===== src/rtl/bpm_tracker.sv =====
// bpm_tracker: baton tempo estimator in the camera clock domain.
// Counts rising edges of change_in over a WINDOW_S-second window, converts
// the count to beats per minute (hits * 60/WINDOW_S), clamps it to
// [BPM_MIN, BPM_MAX] and publishes it on bpm_out. Also offers a manual
// override tempo and a default tempo, and drives a countdown LED bar.
// Optional feature macro: BPM_EMA_EN (when defined, a measured result is
// averaged with the previous tempo instead of replacing it).
// Ports:
//   clk_camera_in  - clock
//   rst_n_in       - asynchronous active-low reset
//   mode_in        - 0 idle, 1 baton measure, 2 override, 3 default
//   change_in      - baton hit level from the change detector
//   bpm_in         - manual tempo for override mode
//   bpm_out        - current tempo
//   bpm_valid_out  - one-cycle pulse after bpm_out changes value
//   busy_out       - high while a measurement window is running
//   abort_out      - one-cycle pulse when a measurement is aborted
//   led_out        - countdown bar, shifts right once per tick
module bpm_tracker #(
  parameter int unsigned CLK_HZ      = 200_000_000,
  parameter int unsigned WINDOW_S    = 15,
  parameter int unsigned LED_N       = 15,
  parameter int unsigned BPM_W       = 9,
  parameter int unsigned BPM_MIN     = 40,
  parameter int unsigned BPM_MAX     = 300,
  parameter int unsigned BPM_DEFAULT = 120,
  parameter int unsigned HOLDOFF_CYC = 0
) (
  input  logic             clk_camera_in,
  input  logic             rst_n_in,
  input  logic [1:0]       mode_in,
  input  logic             change_in,
  input  logic [BPM_W-1:0] bpm_in,
  output logic [BPM_W-1:0] bpm_out,
  output logic             bpm_valid_out,
  output logic             busy_out,
  output logic             abort_out,
  output logic [LED_N-1:0] led_out
);

  localparam int unsigned      K          = 60 / WINDOW_S;
  localparam longint unsigned  WINDOW_CYC = 64'(CLK_HZ) * 64'(WINDOW_S);
  localparam longint unsigned  TICK_CYC   = WINDOW_CYC / 64'(LED_N);
  localparam int unsigned      CYC_W      = (WINDOW_CYC > 64'd1) ? $clog2(WINDOW_CYC) : 1;
  localparam int unsigned      TICK_W     = (TICK_CYC > 64'd1) ? $clog2(TICK_CYC) : 1;
  localparam int unsigned      HO_W       = (HOLDOFF_CYC > 0) ? $clog2(HOLDOFF_CYC + 1) : 1;
  localparam int unsigned      HIT_W      = 16;
  localparam int unsigned      RAW_W      = HIT_W + $clog2(K + 1);
  localparam int unsigned      CL_W       = (RAW_W > BPM_W) ? RAW_W : BPM_W;
  localparam int unsigned      SUM_W      = BPM_W + 1;

  localparam logic [1:0] MODE_BATON    = 2'd1;
  localparam logic [1:0] MODE_OVERRIDE = 2'd2;
  localparam logic [1:0] MODE_DEFAULT  = 2'd3;

  typedef enum logic [1:0] {S_IDLE, S_MEASURE, S_RESULT} state_t;

  state_t             state_q;
  logic [1:0]         prev_mode_q;
  logic               change_q;
  logic [HO_W-1:0]    ho_q;
  logic [HIT_W-1:0]   hits_q;
  logic [CYC_W-1:0]   cyc_q;
  logic [TICK_W-1:0]  tick_q;
  logic [BPM_W-1:0]   bpm_q;
  logic [BPM_W-1:0]   bpm_prev_q;
  logic               valid_q;
  logic               busy_q;
  logic               abort_q;
  logic [LED_N-1:0]   led_q;

  logic               count_c;
  logic [RAW_W-1:0]   raw_c;
  logic [BPM_W-1:0]   meas_c;
  logic [BPM_W-1:0]   ovr_c;
  logic [BPM_W-1:0]   res_c;

  // Clamp at full width so large counts never wrap into the legal range.
  function automatic logic [BPM_W-1:0] clamp(input logic [CL_W-1:0] v);
    if (v < CL_W'(BPM_MIN)) return BPM_W'(BPM_MIN);
    if (v > CL_W'(BPM_MAX)) return BPM_W'(BPM_MAX);
    return v[BPM_W-1:0];
  endfunction

  // Hit qualification: rising edge, outside holdoff, inside a live window
  // (a same-cycle abort discards the hit).
  always_comb begin
    count_c = 1'b0;
    if (state_q == S_MEASURE && mode_in == MODE_BATON &&
        change_in && !change_q && ho_q == '0) begin
      count_c = 1'b1;
    end
  end

  // Tempo datapath: measured, override and result-write values.
  always_comb begin
    raw_c  = RAW_W'(hits_q) * RAW_W'(K);
    meas_c = clamp(CL_W'(raw_c));
    ovr_c  = clamp(CL_W'(bpm_in));
`ifdef BPM_EMA_EN
    begin
      logic [SUM_W-1:0] sum;
      sum   = SUM_W'(bpm_q) + SUM_W'(meas_c) + SUM_W'(1);
      res_c = sum[SUM_W-1:1];
    end
`else
    res_c  = meas_c;
`endif
  end

  // Control FSM with registered outputs.
  always_ff @(posedge clk_camera_in or negedge rst_n_in) begin
    if (!rst_n_in) begin
      state_q     <= S_IDLE;
      prev_mode_q <= 2'd0;
      change_q    <= 1'b0;
      ho_q        <= '0;
      hits_q      <= '0;
      cyc_q       <= '0;
      tick_q      <= '0;
      bpm_q       <= BPM_W'(BPM_DEFAULT);
      bpm_prev_q  <= BPM_W'(BPM_DEFAULT);
      valid_q     <= 1'b0;
      busy_q      <= 1'b0;
      abort_q     <= 1'b0;
      led_q       <= '0;
    end else begin
      change_q    <= change_in;
      prev_mode_q <= mode_in;
      abort_q     <= 1'b0;
      // bpm_q only moves on writes, so a one-cycle-delayed compare flags changed writes.
      bpm_prev_q  <= bpm_q;
      valid_q     <= (bpm_q != bpm_prev_q);

      if (count_c) begin
        ho_q <= HO_W'(HOLDOFF_CYC);
      end else if (ho_q != '0) begin
        ho_q <= ho_q - HO_W'(1);
      end

      case (state_q)
        S_IDLE: begin
          busy_q <= 1'b0;
          if (mode_in != MODE_BATON) led_q <= '0;
          case (mode_in)
            MODE_OVERRIDE: bpm_q <= ovr_c;
            MODE_DEFAULT:  bpm_q <= BPM_W'(BPM_DEFAULT);
            MODE_BATON: begin
              // Only a fresh entry into baton mode starts a window.
              if (prev_mode_q != MODE_BATON) begin
                state_q <= S_MEASURE;
                hits_q  <= '0;
                cyc_q   <= '0;
                tick_q  <= '0;
                led_q   <= '1;
                busy_q  <= 1'b1;
              end
            end
            default: ;
          endcase
        end

        S_MEASURE: begin
          if (mode_in != MODE_BATON) begin
            state_q <= S_IDLE;
            led_q   <= '0;
            abort_q <= 1'b1;
            busy_q  <= 1'b0;
          end else begin
            if (count_c && hits_q != 16'hFFFF) hits_q <= hits_q + HIT_W'(1);
            if (tick_q == TICK_W'(TICK_CYC - 64'd1)) begin
              tick_q <= '0;
              led_q  <= led_q >> 1;
            end else begin
              tick_q <= tick_q + TICK_W'(1);
            end
            if (cyc_q == CYC_W'(WINDOW_CYC - 64'd1)) begin
              state_q <= S_RESULT;
              busy_q  <= 1'b0;
            end else begin
              cyc_q <= cyc_q + CYC_W'(1);
            end
          end
        end

        S_RESULT: begin
          bpm_q   <= res_c;
          led_q   <= '1;
          state_q <= S_IDLE;
        end

        default: state_q <= S_IDLE;
      endcase
    end
  end

  assign bpm_out       = bpm_q;
  assign bpm_valid_out = valid_q;
  assign busy_out      = busy_q;
  assign abort_out     = abort_q;
  assign led_out       = led_q;

endmodule

===== config.mk =====
export PLATFORM = asap7
export DESIGN_NAME = bpm_tracker
export DESIGN_NICKNAME = d
export VERILOG_FILES = /design/src/rtl/bpm_tracker.sv
export SDC_FILE = /design/constraint.sdc
export NUM_CORES = 1
export LEC_CHECK = 0
export ABC_AREA = 1
export BUFFER_PORTS_ARGS = -buffer_cell BUFx2_ASAP7_75t_R
export CAP_MARGIN = 5
export CELL_PAD_IN_SITES_DETAIL_PLACEMENT = 1
export CELL_PAD_IN_SITES_GLOBAL_PLACEMENT = 2
export CORE_MARGIN = 1
export CORE_UTILIZATION = 40
export CORNER = BC
export DETAILED_ROUTE_END_ITERATION = 6
export MAX_ROUTING_LAYER = M5
export PLACE_DENSITY_LB_ADDON = 0.1
export SLEW_MARGIN = 25
export SYNTH_ARGS = -nofsm -noshare
export SYNTH_HDL_FRONTEND = slang
export SYNTH_SLANG_ARGS = --single-unit

===== constraint.sdc =====
# times in ps, capacitances in fF
create_clock -name clk_camera_in -period 320 [get_ports clk_camera_in]
set_input_delay 32 -clock clk_camera_in [delete_from_list [all_inputs] [get_ports clk_camera_in]]
set_output_delay 32 -clock clk_camera_in [all_outputs]
set_load 2 [all_outputs]

* Word level (Yosys, flattened, before mapping) *
Index checks and enable logic that the tools add are counted.

word-level totals
  register bits = 118
  bits of input ports = 14
  output and inout port bits = 27
  logic and storage cells = 110

cells by class
  $add $sub $neg = 4
  magnitude comparators = 4
  eq/ne operators = 19
  mux-type cells = 52
  bitwise logic cells = 1
  reductions and logical operators = 17

operators with widths
  cell                                                             count
  two-way mux 32 bit                                               4
  two-way mux 28 bit                                               4
  two-way mux 15 bit                                               5
  two-way mux 9 bit                                                8
  two-way mux 16 bit                                               4
  case mux 32 bit (2 select lines)                                 1
  case mux 28 bit (2 select lines)                                 1
  case mux 15 bit (3 select lines)                                 1
  case mux 9 bit (2 select lines)                                  2
  adder 32 x 1 -> 32 bit (second input constant)                   1
  == test 32 bit (second input constant)                           1
  case mux 16 bit (2 select lines)                                 1
  adder 28 x 1 -> 28 bit (second input constant)                   1
  == test 28 bit (second input constant)                           1
  greater-than comparator 18 x 9 -> 1 bit (second input constant)  1
  < comparator 18 x 6 -> 1 bit (second input constant)             1
  adder 16 x 1 -> 16 bit (second input constant)                   1
  inequality test 16 bit (second input constant)                   1
  two-way mux 1 bit                                                15
  AND reduction 5 bit                                              2
  greater-than comparator 9 bit (second input constant)            1
  < comparator 9 x 6 -> 1 bit (second input constant)              1
  inequality test 3 x 1 -> 1 bit (second input constant)           3
  inequality test 9 bit                                            1
  17 further kinds                                                 35

* Depth between registers and ports, before layout *
Gate-level depths: netlist of the first run.

  word-level depth = 10
  depth in mapped cells = 11
  depth with buffers taken out = 9

* Worst setup path after synthesis of the first run *
No wires, ideal clock.

  kind = reg2reg
  start = register cyc_q[1]
  end = register cyc_q[25]
  setup time = 15.4 ps
  data arrival time = 213.0 ps
  data required time = 304.6 ps
  slack = 91.6 ps
  cell stages (with the launch flop) = 10
  path buffers = 1
  clock period less this slack = 228.4 ps
  cell sequence = DFFASRHQNx1 > NOR2x2 > NAND2x2 > NOR2x2 > NAND3x1 > OAI21x1 > NAND2x2 > BUFx2 > NAND2x1 > OAI21x1

on the way
  longest elaborated chain between the ends = 4
  elaborated cells on any way between the ends = 7
  classes of those cells = add/sub (1); eq/ne (2); mux (3); reduce/logical (1)

RTL lines
  item                              RTL line  RTL
  start, declared                   63        logic [CYC_W-1:0] cyc_q;
  start signal, assigned            181       cyc_q <= cyc_q + CYC_W'(1);
  adder 32 x 1 -> 32 bit            181
  two-way mux 32 bit                177       if (cyc_q == CYC_W'(WINDOW_CYC - 64'd1)) begin
  two-way mux 32 bit                164       if (mode_in != MODE_BATON) begin
  case mux 32 bit (2 select lines)  141       case (state_q)

Parallel ways exist; a longest one is shown, timed or not. The select of a mux whose other input is x is not followed.
A chain may end at the register's enable or synchronous reset.

* Final worst setup path of the first run *
  start = register state_q[1]
  end = register hits_q[5]

on the way
  longest elaborated chain between the ends = 9
  elaborated cells on any way between the ends = 15
  classes of those cells = eq/ne (5); mux (2); reduce/logical (8)

RTL lines
  item                                             RTL line  RTL
  start, declared                                  58        state_t state_q;
  start signal, assigned                           114       state_q <= S_IDLE;
  start signal, assigned                           151       state_q <= S_MEASURE;
  start signal, assigned                           165       state_q <= S_IDLE;
  == test 2 x 1 -> 1 bit                           89, 141
  logical AND 1 bit (2 in series)                  89        if (state_q == S_MEASURE && mode_in == MODE_BATON &&
  logical AND 1 bit (2 in series)                  90        change_in && !change_q && ho_q == '0) begin
  two-way mux 1 bit                                89
  logical AND 1 bit                                170       if (count_c && hits_q != 16'hFFFF) hits_q <= hits_q + HIT_W'(1);
  inequality test 2 x 1 -> 1 bit (no source line)  -
  AND reduction 5 bit (no source line)             -
  end signal, assigned                             170
  end, declared                                    62        logic [HIT_W-1:0] hits_q;

Parallel ways exist; a longest one is shown, timed or not.

==> results of run 1 <==
==> flip-flops by register name (all words and copies together), names as in the netlist <==
register	cells
abort_out	1
bpm_out	9
bpm_prev_q	9
bpm_valid_out	1
busy_out	1
change_q	1
cyc_q	32
hits_q	16
led_out	15
prev_mode_q	2
state_q	2
tick_q	28
==> power by group through the flow <==
| stage | combinational [W] | clock, W | sequential (W) |
|---|---|---|---|
| floorplan | 0.000181 | 0 | 0.000429 |
| global placement | 0.000226 | 0 | 0.000435 |
| detailed placement | 0.000227 | 0 | 0.000435 |
| CTS | 0.000233 | 0.000668 | 0.000427 |
| global route | 0.000245 | 0.000687 | 0.000429 |
| finish | 0.000231 | 0.000657 | 0.000427 |
==> cell type report <==
class / instances / area [um2] / area share [%]
timing repair buffer: 79 / 6.065 / 4.344
tie: 117 / 5.118 / 3.665
clock inverter: 6 / 0.4811 / 0.3446
tap: 128 / 3.732 / 2.673
sequential: 117 / 44.35 / 31.77
clock buffer: 24 / 4.666 / 3.342
multi-input combinational: 652 / 69.58 / 49.83
inverter: 128 / 5.628 / 4.031
==> path summary, 6_finish.rpt <==
| path | start | end | slack [ps] | cells past startpoint |
|---|---|---|---|---|
| max | state_q[1]$_DFFE_PN0P_ | hits_q[5]$_DFFE_PN0P_ | 53 | 7 |
| min | bpm_in[6] | bpm_out[6]$_DFFE_PN1P_ | 5 | 4 |
| max reg2reg | state_q[1]$_DFFE_PN0P_ | hits_q[5]$_DFFE_PN0P_ | 53 | 7 |
| min reg2reg | led_out[14]$_DFFE_PN0P_ | led_out[14]$_DFFE_PN0P_ | 38 | 1 |
| max in group asynchronous | rst_n_in | hits_q[11]$_DFFE_PN0P_ | 247 | 4 |
| min in group asynchronous | rst_n_in | tick_q[21]$_DFFE_PN0P_ | 5 | 3 |
==> worst min-delay path: stages <==
cell	delay (ps)
BUFx2	12
AO21x1	17
AOI21x1	9
AOI22x1	7
==> layer usage <==
metal / vias up / global-route usage, % / share of wire [%]
M1: 3231 / - / -
M2: 4576 / 20.19 / 47
M3: 181 / 15.98 / 48
M4: 31 / 2.239 / 3.8
M5: 0 / 1.594 / 1.3
M6: 0 / - / 0
M7: - / - / 0
==> synthesized netlist by cell type (4+ instances only) <==
cell type	count
AND2x2	25
AND3x1	29
AO21x1	44
AOI21x1	35
BUFx2	26
BUFx3	9
DFFASRHQNx1	117
INVx1	126
NAND2x1	146
NAND2x2	4
NAND3x1	47
NOR2x1	116
NOR2x2	7
NOR3x1	14
OA21x2	23
OAI21x1	105
OAI22x1	4
OR4x1	7
XNOR2x2	6
XOR2x2	24
==> through the flow <==
stage                     worst slack, ps  std cells  hold slack [ps]
after floorplan                     91.59       1054            6.208
after global placement              63.39       1198            34.22
after detailed placement            59.12       1198            34.13
after CTS                           55.03       1251           0.1098
after global routing                42.04       1251           0.5210
final                               53.30       1251            4.563
==> cell families (layout without fill, tap and decap cells) <==
kind of cell | Yosys count | count (layout) | share of synthesized area [%]
flops | 117 | 117 | 36.07
other cells | 1 | 117 | 0.03557
xor+xnor | 30 | 30 | 3.913
compound gates | 217 | 217 | 19.48
buf+inv | 168 | 237 | 7.305
simple gates | 405 | 405 | 33.19
==> layout by cell type (no fill, tap or decap), types with 35 or more instances in the layout <==
cell type	count
AOI21x1	35
BUFx2	63
DFFASRHQNx1	117
INVx1	126
AO21x1	44
OAI21x1	105
NAND3x1	47
NAND2x1	146
TIEHIx1	117
NOR2x1	116
==> metrics.cfg, run 1 <==
[sta]
rsz0062_at_grt = no
achievable-frequency_mhz = 3749
finalSetupTns_ps = 0
final_report_max_slew_violation_count = 0
hold_viol_final = 0
timing.final.crit_share_pct = 83.34
timing.slew.headroom_pct = 61.09
timing.final.setup_violations = 0
timing_worst_slew_pin_value_ps = 124.5
timing.final.crit_period_ps = 266.7
finalClockSkew_ps = 4.368

[detailed_routing]
drt-m2-wl_um = 1143
via_per_inst = 6.410
route.m3.wl_um = 1179
drtAntennaViolNets = 0
num_vias = 8019
routed_wire_length_per_instance_um = 1.957
wl_m4_um = 94
wirelength_um = 2448
dr_iter_0_viols = 145
drc = 0
first_pass_drt_iterations = 4

[cells_and_area]
layout.nets = 1126
stdcell_area_um2 = 139.6
finalCoreUtilization_pct = 46.18
antennaDiodeCount = 0
final.fill_count = 2059
area.growth.synth_to_final_pct = 13.55
drive_gt1_share_pct = 18.34

[place]
placedInstanceArea_um2 = 132.8
finalWeightedCongestion = 0.5869
io_buffers = 40
place_hpwl_um = 1839

[cts]
tritoncts = built
numCtsBuffers = 17
cts_resized = 0
clk_path_buf_depth = 2
numClockSinks = 117
cts.clk_slew.worst_paths_ps = 12
post-cts-setup-buffers = 0
post_cts_hold_buffer_count = 23
clock_tree.root_cell = BUFx4
clock_tree.htree_level_count = 4
worstSkewPairLatency_ps = 64

[hold_path]
worstHoldPathType = in -> reg

[worst_setup_path]
worstPathBufferInverterCount = 2
maximum_net_fanout_on_the_critical_path = 16
crit_path_cell_trace = INVx2 > NOR2x2 > NAND2x2 > OAI21x1 > INVx1 > NOR2x2 > OAI21x1
timing.critical_path.arrival_ps = 313
worst_path_max_delay_cell = DFFASRHQNx1
worst_path_largest_cell_delay_ps = 58
critPathLaunchType = register
critical_path.top_delay_family = simple AND/OR/NAND/NOR gates
end_kind = register
critical_path_required_ps = 366
timing_worst_setup_path_type = reg -> reg

[global_routing]
grt_pass1_vias = 7730
grt_start_max_net_pins = 40
grt_usage_pct = 10.67
first_pass_grt_wire_length_um = 4005
grt.overflow.total = 0

[yosys]
dominantRegCellSynth = DFFASRHQNx1
post_synth_num_cell_types = 32
share_of_synthesized_area_occupied_by_flip_flops_and_latches_pct = 36.07
syn_inst = 938
synth.ff_latch_count = 117
mappedNetlistArea_um2 = 123.0
async_reset_ff_share_pct = 100.0
area_contributors_post_synth = DFFASRHQNx1, NAND2x1, OAI21x1, NOR2x1, NAND3x1
postSynthAreaPerCell_um2 = 0.1311
post-synth-top-area-cell = DFFASRHQNx1
yosysTopAreaCellShare_pct = 36.07
synth-warning-count = 1

[run_status]
outcome = complete, no violations

[power_and_ir_drop]
p_leak_nw = 68.07
comb_power_share_pct = 17.5
seq_power_share_pct = 32.5
switch_pwr_w = 0.0004198
power.switching_fraction_pct = 31.94
pwr-share-clk_pct = 50.0
power.total_w = 0.001314
power.ir.vdd_worst_mv = 3.432
cell_internal_power_w = 0.0008946
power_density_nw_per_um2 = 9415

[die]
die_area_um2 = 381.5
initial_core_util_pct = 40.67
chipWidth_um = 19.53
rows = 64
pin_count = 41
chipHeight_um = 19.53
core_area_um2 = 302.3

[run]
max_cap_violations = 0

(Power assumes the default switching activity.)
==> inputs of run 2 (changes only) <==
--- a/config.mk
+++ b/config.mk
@@ -11,7 +11,7 @@
 export CELL_PAD_IN_SITES_DETAIL_PLACEMENT = 1
 export CELL_PAD_IN_SITES_GLOBAL_PLACEMENT = 2
 export CORE_MARGIN = 1
-export CORE_UTILIZATION = 40
+export CORE_UTILIZATION = 38
 export CORNER = BC
 export DETAILED_ROUTE_END_ITERATION = 6
 export MAX_ROUTING_LAYER = M5
==> constraint.sdc (replaced) <==
# times in ps, capacitances in fF
create_clock -name clk_camera_in -period 240 [get_ports clk_camera_in]
set_input_delay 24 -clock clk_camera_in [delete_from_list [all_inputs] [get_ports clk_camera_in]]
set_output_delay 24 -clock clk_camera_in [all_outputs]
set_load 2 [all_outputs]
==> run 2 against run 1 <==
  * Routed wire length rose by 6.7%
  * Global-route usage barely moved
  * Non-clock buffer count rose by 67
  * Maximum frequency rose by 17%
  * Sequential share of layout area fell by 1.4 points
  * Worst hold slack got worse by 0.078 ps
  * Core utilization fell by 0.41 points
  * Clock power rose by 44%
  * Cell count rose by 5.8%
  * First-iteration DRC count fell by 26%
  * Count of clock-buffer cells in the layout rose by 3
  * Clock skew rose by 0.070 ps
  * Critical endpoint is now cyc_q[10]$_DFFE_PN0P_
  * Largest power group unchanged
==> metrics.cfg, run 2 (synthesized netlist as in run 1, its figures left out) <==
[run_status]
outcome = complete, no violations

[place]
placedInstanceArea_um2 = 138.1  ; +4.0%
numPlacedInstances = 1259  ; +5.1%
place_hpwl_um = 1977  ; +7.5%
io_buffers = 40  ; unchanged
finalWeightedCongestion = 0.5982  ; +1.9%

[sta]
finalClockSkew_ps = 4.439  ; +0.07034 ps
achievable-frequency_mhz = 4369  ; +17%
timing.slew.headroom_pct = 65.05  ; +4.0 points
rsz0062_at_grt = no
timing.final.setup_violations = 0  ; unchanged
timing.final.crit_period_ps = 228.9  ; -37.80 ps
hold_viol_final = 0  ; unchanged
final_report_max_slew_violation_count = 0  ; unchanged
timing.final.crit_share_pct = 95.38  ; +12 points
finalSetupTns_ps = 0  ; unchanged
timing_worst_slew_pin_value_ps = 111.8  ; -12.68 ps

[cells_and_area]
registers.top_by_ff_count = cyc_q
flip_flop_count_of_the_largest_register_after_layout = 32  ; unchanged
antennaDiodeCount = 0  ; unchanged
reg.largest.list = cyc_q x32, tick_q x28, hits_q x16
stdcell_area_um2 = 146.2  ; +4.7%
post_layout_nonfiller_instances = 1323  ; +5.8%
layout.cells.most_common = NAND2x1
mostFrequentLayoutCells = NAND2x1, INVx1, DFFASRHQNx1, TIEHIx1, NOR2x1
area.growth.synth_to_final_pct = 18.93
drive_gt1_share_pct = 23.09  ; +4.7 points
layout.nets = 1193  ; +6.0%

[power_and_ir_drop]
power.total_w = 0.001848  ; +41%
power.ir.vdd_worst_mv = 4.448  ; +30%
power_density_nw_per_um2 = 12640  ; +34%
p_leak_nw = 77.14  ; +13%

[worst_setup_path]
worst_path_max_delay_cell = DFFASRHQNx1
critical_path.top_delay_family = simple AND/OR/NAND/NOR gates
critical_path_depth = 9  ; +2
worst_path_largest_cell_delay_ps = 48  ; -11 ps
critical_path_required_ps = 286  ; -80 ps
timing_worst_setup_path_type = reg -> reg
end_kind = register
worstPathBufferInverterCount = 1  ; -1
crit_path_cell_trace = NOR2x2 > NAND2x2 > NOR2x2 > NAND3x1 > OAI21x1 > NAND2x2 > BUFx6f > NAND2x1 > OAI21x1
maximum_net_fanout_on_the_critical_path = 17  ; +1
timing.critical_path.arrival_ps = 275  ; -38 ps
worstRegToRegCells = 9  ; +2
critPathLaunchType = register

[detailed_routing]
via_per_inst = 6.429  ; +0.29%
routed_wire_length_per_instance_um = 1.975  ; +0.93%
wirelength_um = 2613  ; +6.7%
dr_iter_0_viols = 108  ; -26%
first_pass_drt_iterations = 4  ; unchanged
drtAntennaViolNets = 0  ; unchanged
drc = 0  ; unchanged
num_vias = 8505  ; +6.1%

[die]
die_area_um2 = 399.5  ; +4.7%
chipHeight_um = 19.99  ; +2.3%
core_area_um2 = 319.5  ; +5.7%
chipWidth_um = 19.99  ; +2.3%
initial_core_util_pct = 38.49  ; -2.2 points
pin_count = 41  ; unchanged
rows = 66  ; +3.1%

[cts]
numClockSinks = 117  ; unchanged
worstSkewPairLatency_ps = 63  ; about the same
post-cts-setup-buffers = 0  ; unchanged
numCtsBuffers = 17  ; unchanged
clock_tree.root_cell = BUFx4
clock_tree.htree_level_count = 4  ; unchanged
tritoncts = built
clk_path_buf_depth = 2  ; unchanged
cts.clk_slew.worst_paths_ps = 11  ; about the same

[global_routing]
first_pass_grt_wire_length_um = 4224  ; +5.5%
grt_start_max_net_pins = 26  ; -35%
grt_usage_pct = 10.70  ; +0.032 points
grt_pass1_vias = 8233  ; +6.5%
grt.overflow.total = 0  ; unchanged

[hold_path]
worstHoldPathType = in -> reg
holdPathStages = 4  ; unchanged

[run]
max_cap_violations = 0  ; unchanged

run 2: changes by cell type in the layout (fill, tap and decap cells not counted), sizes merged:
cell	delta
INV	-2
BUF	+70
run 2: power by group:
part,switching [W],internal (W),total (W)
clock network,0.000321,0.000625,0.000945
logic,0.000201,0.000141,0.000342
registers,0.0000398,0.000521,0.000560
run 2: timing repair:
item / in CTS / in global routing
setup endpoints to repair: 0 / 3
hold buffers: 32 / 1
hold endpoints to repair: 41 / 1
resized for setup: 0 / 1
run 2: final timing paths:
path / to / slack [ps] / start
max: cyc_q[10]$_DFFE_PN0P_ / 11 / cyc_q[1]$_DFFE_PN0P_
min: prev_mode_q[0]$_DFF_PN0_ / 4 / mode_in[0]
max reg2reg: cyc_q[10]$_DFFE_PN0P_ / 11 / cyc_q[1]$_DFFE_PN0P_
min reg2reg: led_out[14]$_DFFE_PN0P_ / 38 / led_out[14]$_DFFE_PN0P_
max in group asynchronous: bpm_out[8]$_DFFE_PN0P_ / 170 / rst_n_in
min in group asynchronous: bpm_prev_q[6]$_DFF_PN1_ / 10 / rst_n_in
run 2: worst reg2reg max path: stages (launching register included):
cell	delay, ps
DFFASRHQNx1	48
NOR2x2	19
NAND2x2	22
NOR2x2	20
NAND3x1	19
OAI21x1	14
NAND2x2	23
BUFx6f	26
NAND2x1	17
OAI21x1	7
run 2: area by class of cell:
| class | instances | area (um2) |
|---|---|---|
| Clock buffer | 27 | 5.351 |
| Clock inverter | 4 | 0.3353 |
| Fill cell | 2152 | 173.3 |
| Inverter | 128 | 5.628 |
| Multi-Input combinational cell | 652 | 69.63 |
| Sequential cell | 117 | 44.35 |
| Tap cell | 132 | 3.849 |
| Tie cell | 117 | 5.118 |
| Timing Repair Buffer | 146 | 11.96 |
run 2: stage by stage:
step	setup WS [ps]	util, %	hold WS (ps)
2_1_floorplan	11.59	-	-1.792
3_3_place_gp	15.56	43.22	28.60
3_5_place_dp	12.08	43.22	28.66
4_1_cts	8.671	45.73	0.04490
5_1_grt	0.2092	45.77	0.7219
6_report	11.09	45.77	4.485
run 2: per-layer routing:
layer  part of all wire [%]  wire length, um  GRT usage (%)
M7                        0                0              -
M5                      1.3               34          1.520
M6                        0                0              -
M2                       43             1113          18.92
M4                      3.6               94          1.650
M3                       52             1370          17.64
==> inputs of run 3 (changes only) <==
--- a/config.mk
+++ b/config.mk
@@ -11,7 +11,7 @@
 export CELL_PAD_IN_SITES_DETAIL_PLACEMENT = 1
 export CELL_PAD_IN_SITES_GLOBAL_PLACEMENT = 2
 export CORE_MARGIN = 1
-export CORE_UTILIZATION = 38
+export CORE_UTILIZATION = 40
 export CORNER = BC
 export DETAILED_ROUTE_END_ITERATION = 6
 export MAX_ROUTING_LAYER = M5
==> constraint.sdc (replaced) <==
# times in ps, capacitances in fF
create_clock -name clk_camera_in -period 273 [get_ports clk_camera_in]
set_input_delay 27.3 -clock clk_camera_in [delete_from_list [all_inputs] [get_ports clk_camera_in]]
set_output_delay 27.3 -clock clk_camera_in [all_outputs]
set_load 2 [all_outputs]
==> run 3 against run 2 <==
  * Count of clock-buffer cells in the layout is 5 lower
  * Setup slack better by 21 ps
  * Via count is 2.0% lower
==> metrics.cfg, run 3 (synthesized netlist as in run 1, its figures left out) <==
[run_status]
outcome = complete, no violations

[power_and_ir_drop]
power.ir.vdd_worst_mv = 4.872  ; +9.5%
p_leak_nw = 70.70  ; -8.4%
power_density_nw_per_um2 = 10970  ; -13%
power.total_w = 0.001555  ; -16%

[worst_setup_path]
timing_worst_setup_path_type = reg -> reg
end_kind = register
maximum_net_fanout_on_the_critical_path = 19  ; +2
timing.critical_path.arrival_ps = 287  ; +12 ps
critical_path_required_ps = 319  ; +33 ps
critPathLaunchType = register

[global_routing]
grt_pass1_vias = 7870  ; -4.4%
m3_usage_pct = 16.64  ; -1.0 points
grt_start_max_net_pins = 42  ; +62%
global_route.usage.m4_pct = 1.516  ; -0.13 points
first_pass_grt_wire_length_um = 4101  ; -2.9%
grtUsagem2_pct = 20.95  ; +2.0 points
grt.overflow.total = 0  ; unchanged
grt_usage_pct = 10.96  ; +0.26 points
grt.busiest_layer = M2

[cells_and_area]
area.growth.synth_to_final_pct = 15.29
multi_input_area_um2 = 69.58  ; about the same
mostFrequentLayoutCells = NAND2x1, INVx1, DFFASRHQNx1, TIEHIx1, NOR2x1
drive_gt1_share_pct = 20.12  ; -3.0 points
antennaDiodeCount = 0  ; unchanged
layout.nets = 1149  ; -3.7%
layout.cells.most_common = NAND2x1
registers.top_by_ff_count = cyc_q
final.fill_count = 2089  ; -2.9%
flip_flop_count_of_the_largest_register_after_layout = 32  ; unchanged
post_layout_nonfiller_instances = 1276  ; -3.6%
register_area_um2 = 44.35  ; unchanged
reg.largest.list = cyc_q x32, tick_q x28, hits_q x16

[sta]
hold_viol_final = 0  ; unchanged
finalClockSkew_ps = 4.482  ; +0.04290 ps
achievable-frequency_mhz = 4150  ; -5.0%
timing.final.crit_period_ps = 241.0  ; +12.05 ps
timing_worst_slew_pin_value_ps = 156.4  ; +44.62 ps
worst_hold_slack_ps = 6.209  ; +1.724 ps
timing.slew.headroom_pct = 51.11  ; -14 points
rsz0062_at_grt = no
timing.final.setup_violations = 0  ; unchanged
timing.final.crit_share_pct = 88.26  ; -7.1 points
final_report_max_slew_violation_count = 0  ; unchanged
finalSetupTns_ps = 0  ; unchanged

[detailed_routing]
dr_iter_0_viols = 113  ; +4.6%
wirelength_um = 2561  ; -2.0%
via_per_inst = 6.531  ; +1.6%
drc = 0  ; unchanged
drt-m2-wl_um = 1166  ; +4.8%
route.m3.wl_um = 1262  ; -7.9%
first_pass_drt_iterations = 4  ; unchanged
num_vias = 8333  ; -2.0%
wl_m4_um = 96  ; +2.1%
routed_wire_length_per_instance_um = 2.007  ; +1.6%
drtAntennaViolNets = 0  ; unchanged

[cts]
cts.clk_slew.worst_paths_ps = 11  ; about the same
numCtsBuffers = 17  ; unchanged
clock_tree.htree_level_count = 4  ; unchanged
worstSkewPairLatency_ps = 64  ; about the same
clock_tree.root_cell = BUFx4
tritoncts = built
clk_path_buf_depth = 2  ; unchanged
numClockSinks = 117  ; unchanged

[place]
place_hpwl_um = 1896  ; -4.1%
numPlacedInstances = 1215  ; -3.5%
io_buffers = 40  ; unchanged
finalWeightedCongestion = 0.6042  ; +1.0%

[die]
chipWidth_um = 19.53  ; -2.3%
rows = 64  ; -3.0%
initial_core_util_pct = 40.67  ; +2.2 points
die_area_um2 = 381.5  ; -4.5%
core_area_um2 = 302.3  ; -5.4%
chipHeight_um = 19.53  ; -2.3%
pin_count = 41  ; unchanged

[hold_path]
worstHoldPathType = in -> reg

[run]
max_cap_violations = 0  ; unchanged

-- run 3: cell types whose count changed in the layout (fill, tap and decap cells not counted), sizes merged --
cell	previous run	this run
INV	132	138
BUF	173	124
-- run 3: final cells by class --
| class | count | share of cell area [%] |
|---|---|---|
| multi-input combinational | 652 | 49.08 |
| inverter | 128 | 3.970 |
| clock buffer | 22 | 3.117 |
| sequential | 117 | 31.29 |
| timing repair buffer | 102 | 5.719 |
| clock inverter | 10 | 0.5760 |
| tap | 128 | 2.633 |
| tie | 117 | 3.610 |
-- run 3: final timing paths --
kind / from / end / slack, ps / cells past startpoint
worst max-delay path: cyc_q[5]$_DFFE_PN0P_ / cyc_q[10]$_DFFE_PN0P_ / 32 / 9
worst min-delay path: bpm_in[8] / bpm_out[4]$_DFFE_PN1P_ / 6 / 5
worst max register to register: cyc_q[5]$_DFFE_PN0P_ / cyc_q[10]$_DFFE_PN0P_ / 32 / 9
worst min register to register: led_out[14]$_DFFE_PN0P_ / led_out[14]$_DFFE_PN0P_ / 39 / 1
max in group asynchronous: rst_n_in / tick_q[0]$_DFFE_PN0P_ / 190 / 4
min in group asynchronous: rst_n_in / led_out[2]$_DFFE_PN0P_ / 6 / 3
-- run 3: layer usage --
| layer | up-vias | part of all wire, % |
|---|---|---|
| M7 | - | 0 |
| M3 | 209 | 49 |
| M4 | 28 | 3.7 |
| M5 | 0 | 1.4 |
| M2 | 4817 | 46 |
| M6 | 0 | 0 |
| M1 | 3279 | - |
-- run 3: power by group --
group | switching [W] | total (W) | internal, W | leakage (nW)
Clock | 0.000304 | 0.000776 | 0.000472 | 4.78
Sequential | 0.0000416 | 0.000499 | 0.000458 | 12.2
Combinational | 0.000168 | 0.000279 | 0.000112 | 53.7
-- run 3: what timing repair did --
item	in CTS	in global routing
gates resized for setup	0	0
hold buffers	29	0
setup buffers	0	0
hold endpoints to repair	49	0
-- run 3: per-stage QoR --
stage	worst slack, ps	area (um2)	utilization [%]
floorplan	44.59	128.0	-
global placement	39.58	134.4	44.45
detailed placement	36.40	134.4	44.45
CTS	33.33	141.7	46.88
global route	23.45	141.7	46.88
finish	32.05	141.7	46.88
-- run 3: worst max-delay path, cell delays in order (launching register included) --
cell	delay, ps
DFFASRHQNx1	54
NOR2x1	21
NAND2x1	27
NOR2x2	13
NAND3x1	15
OAI21x1	13
NAND2x2	28
BUFx6f	27
NAND2x1	12
OAI21x1	7
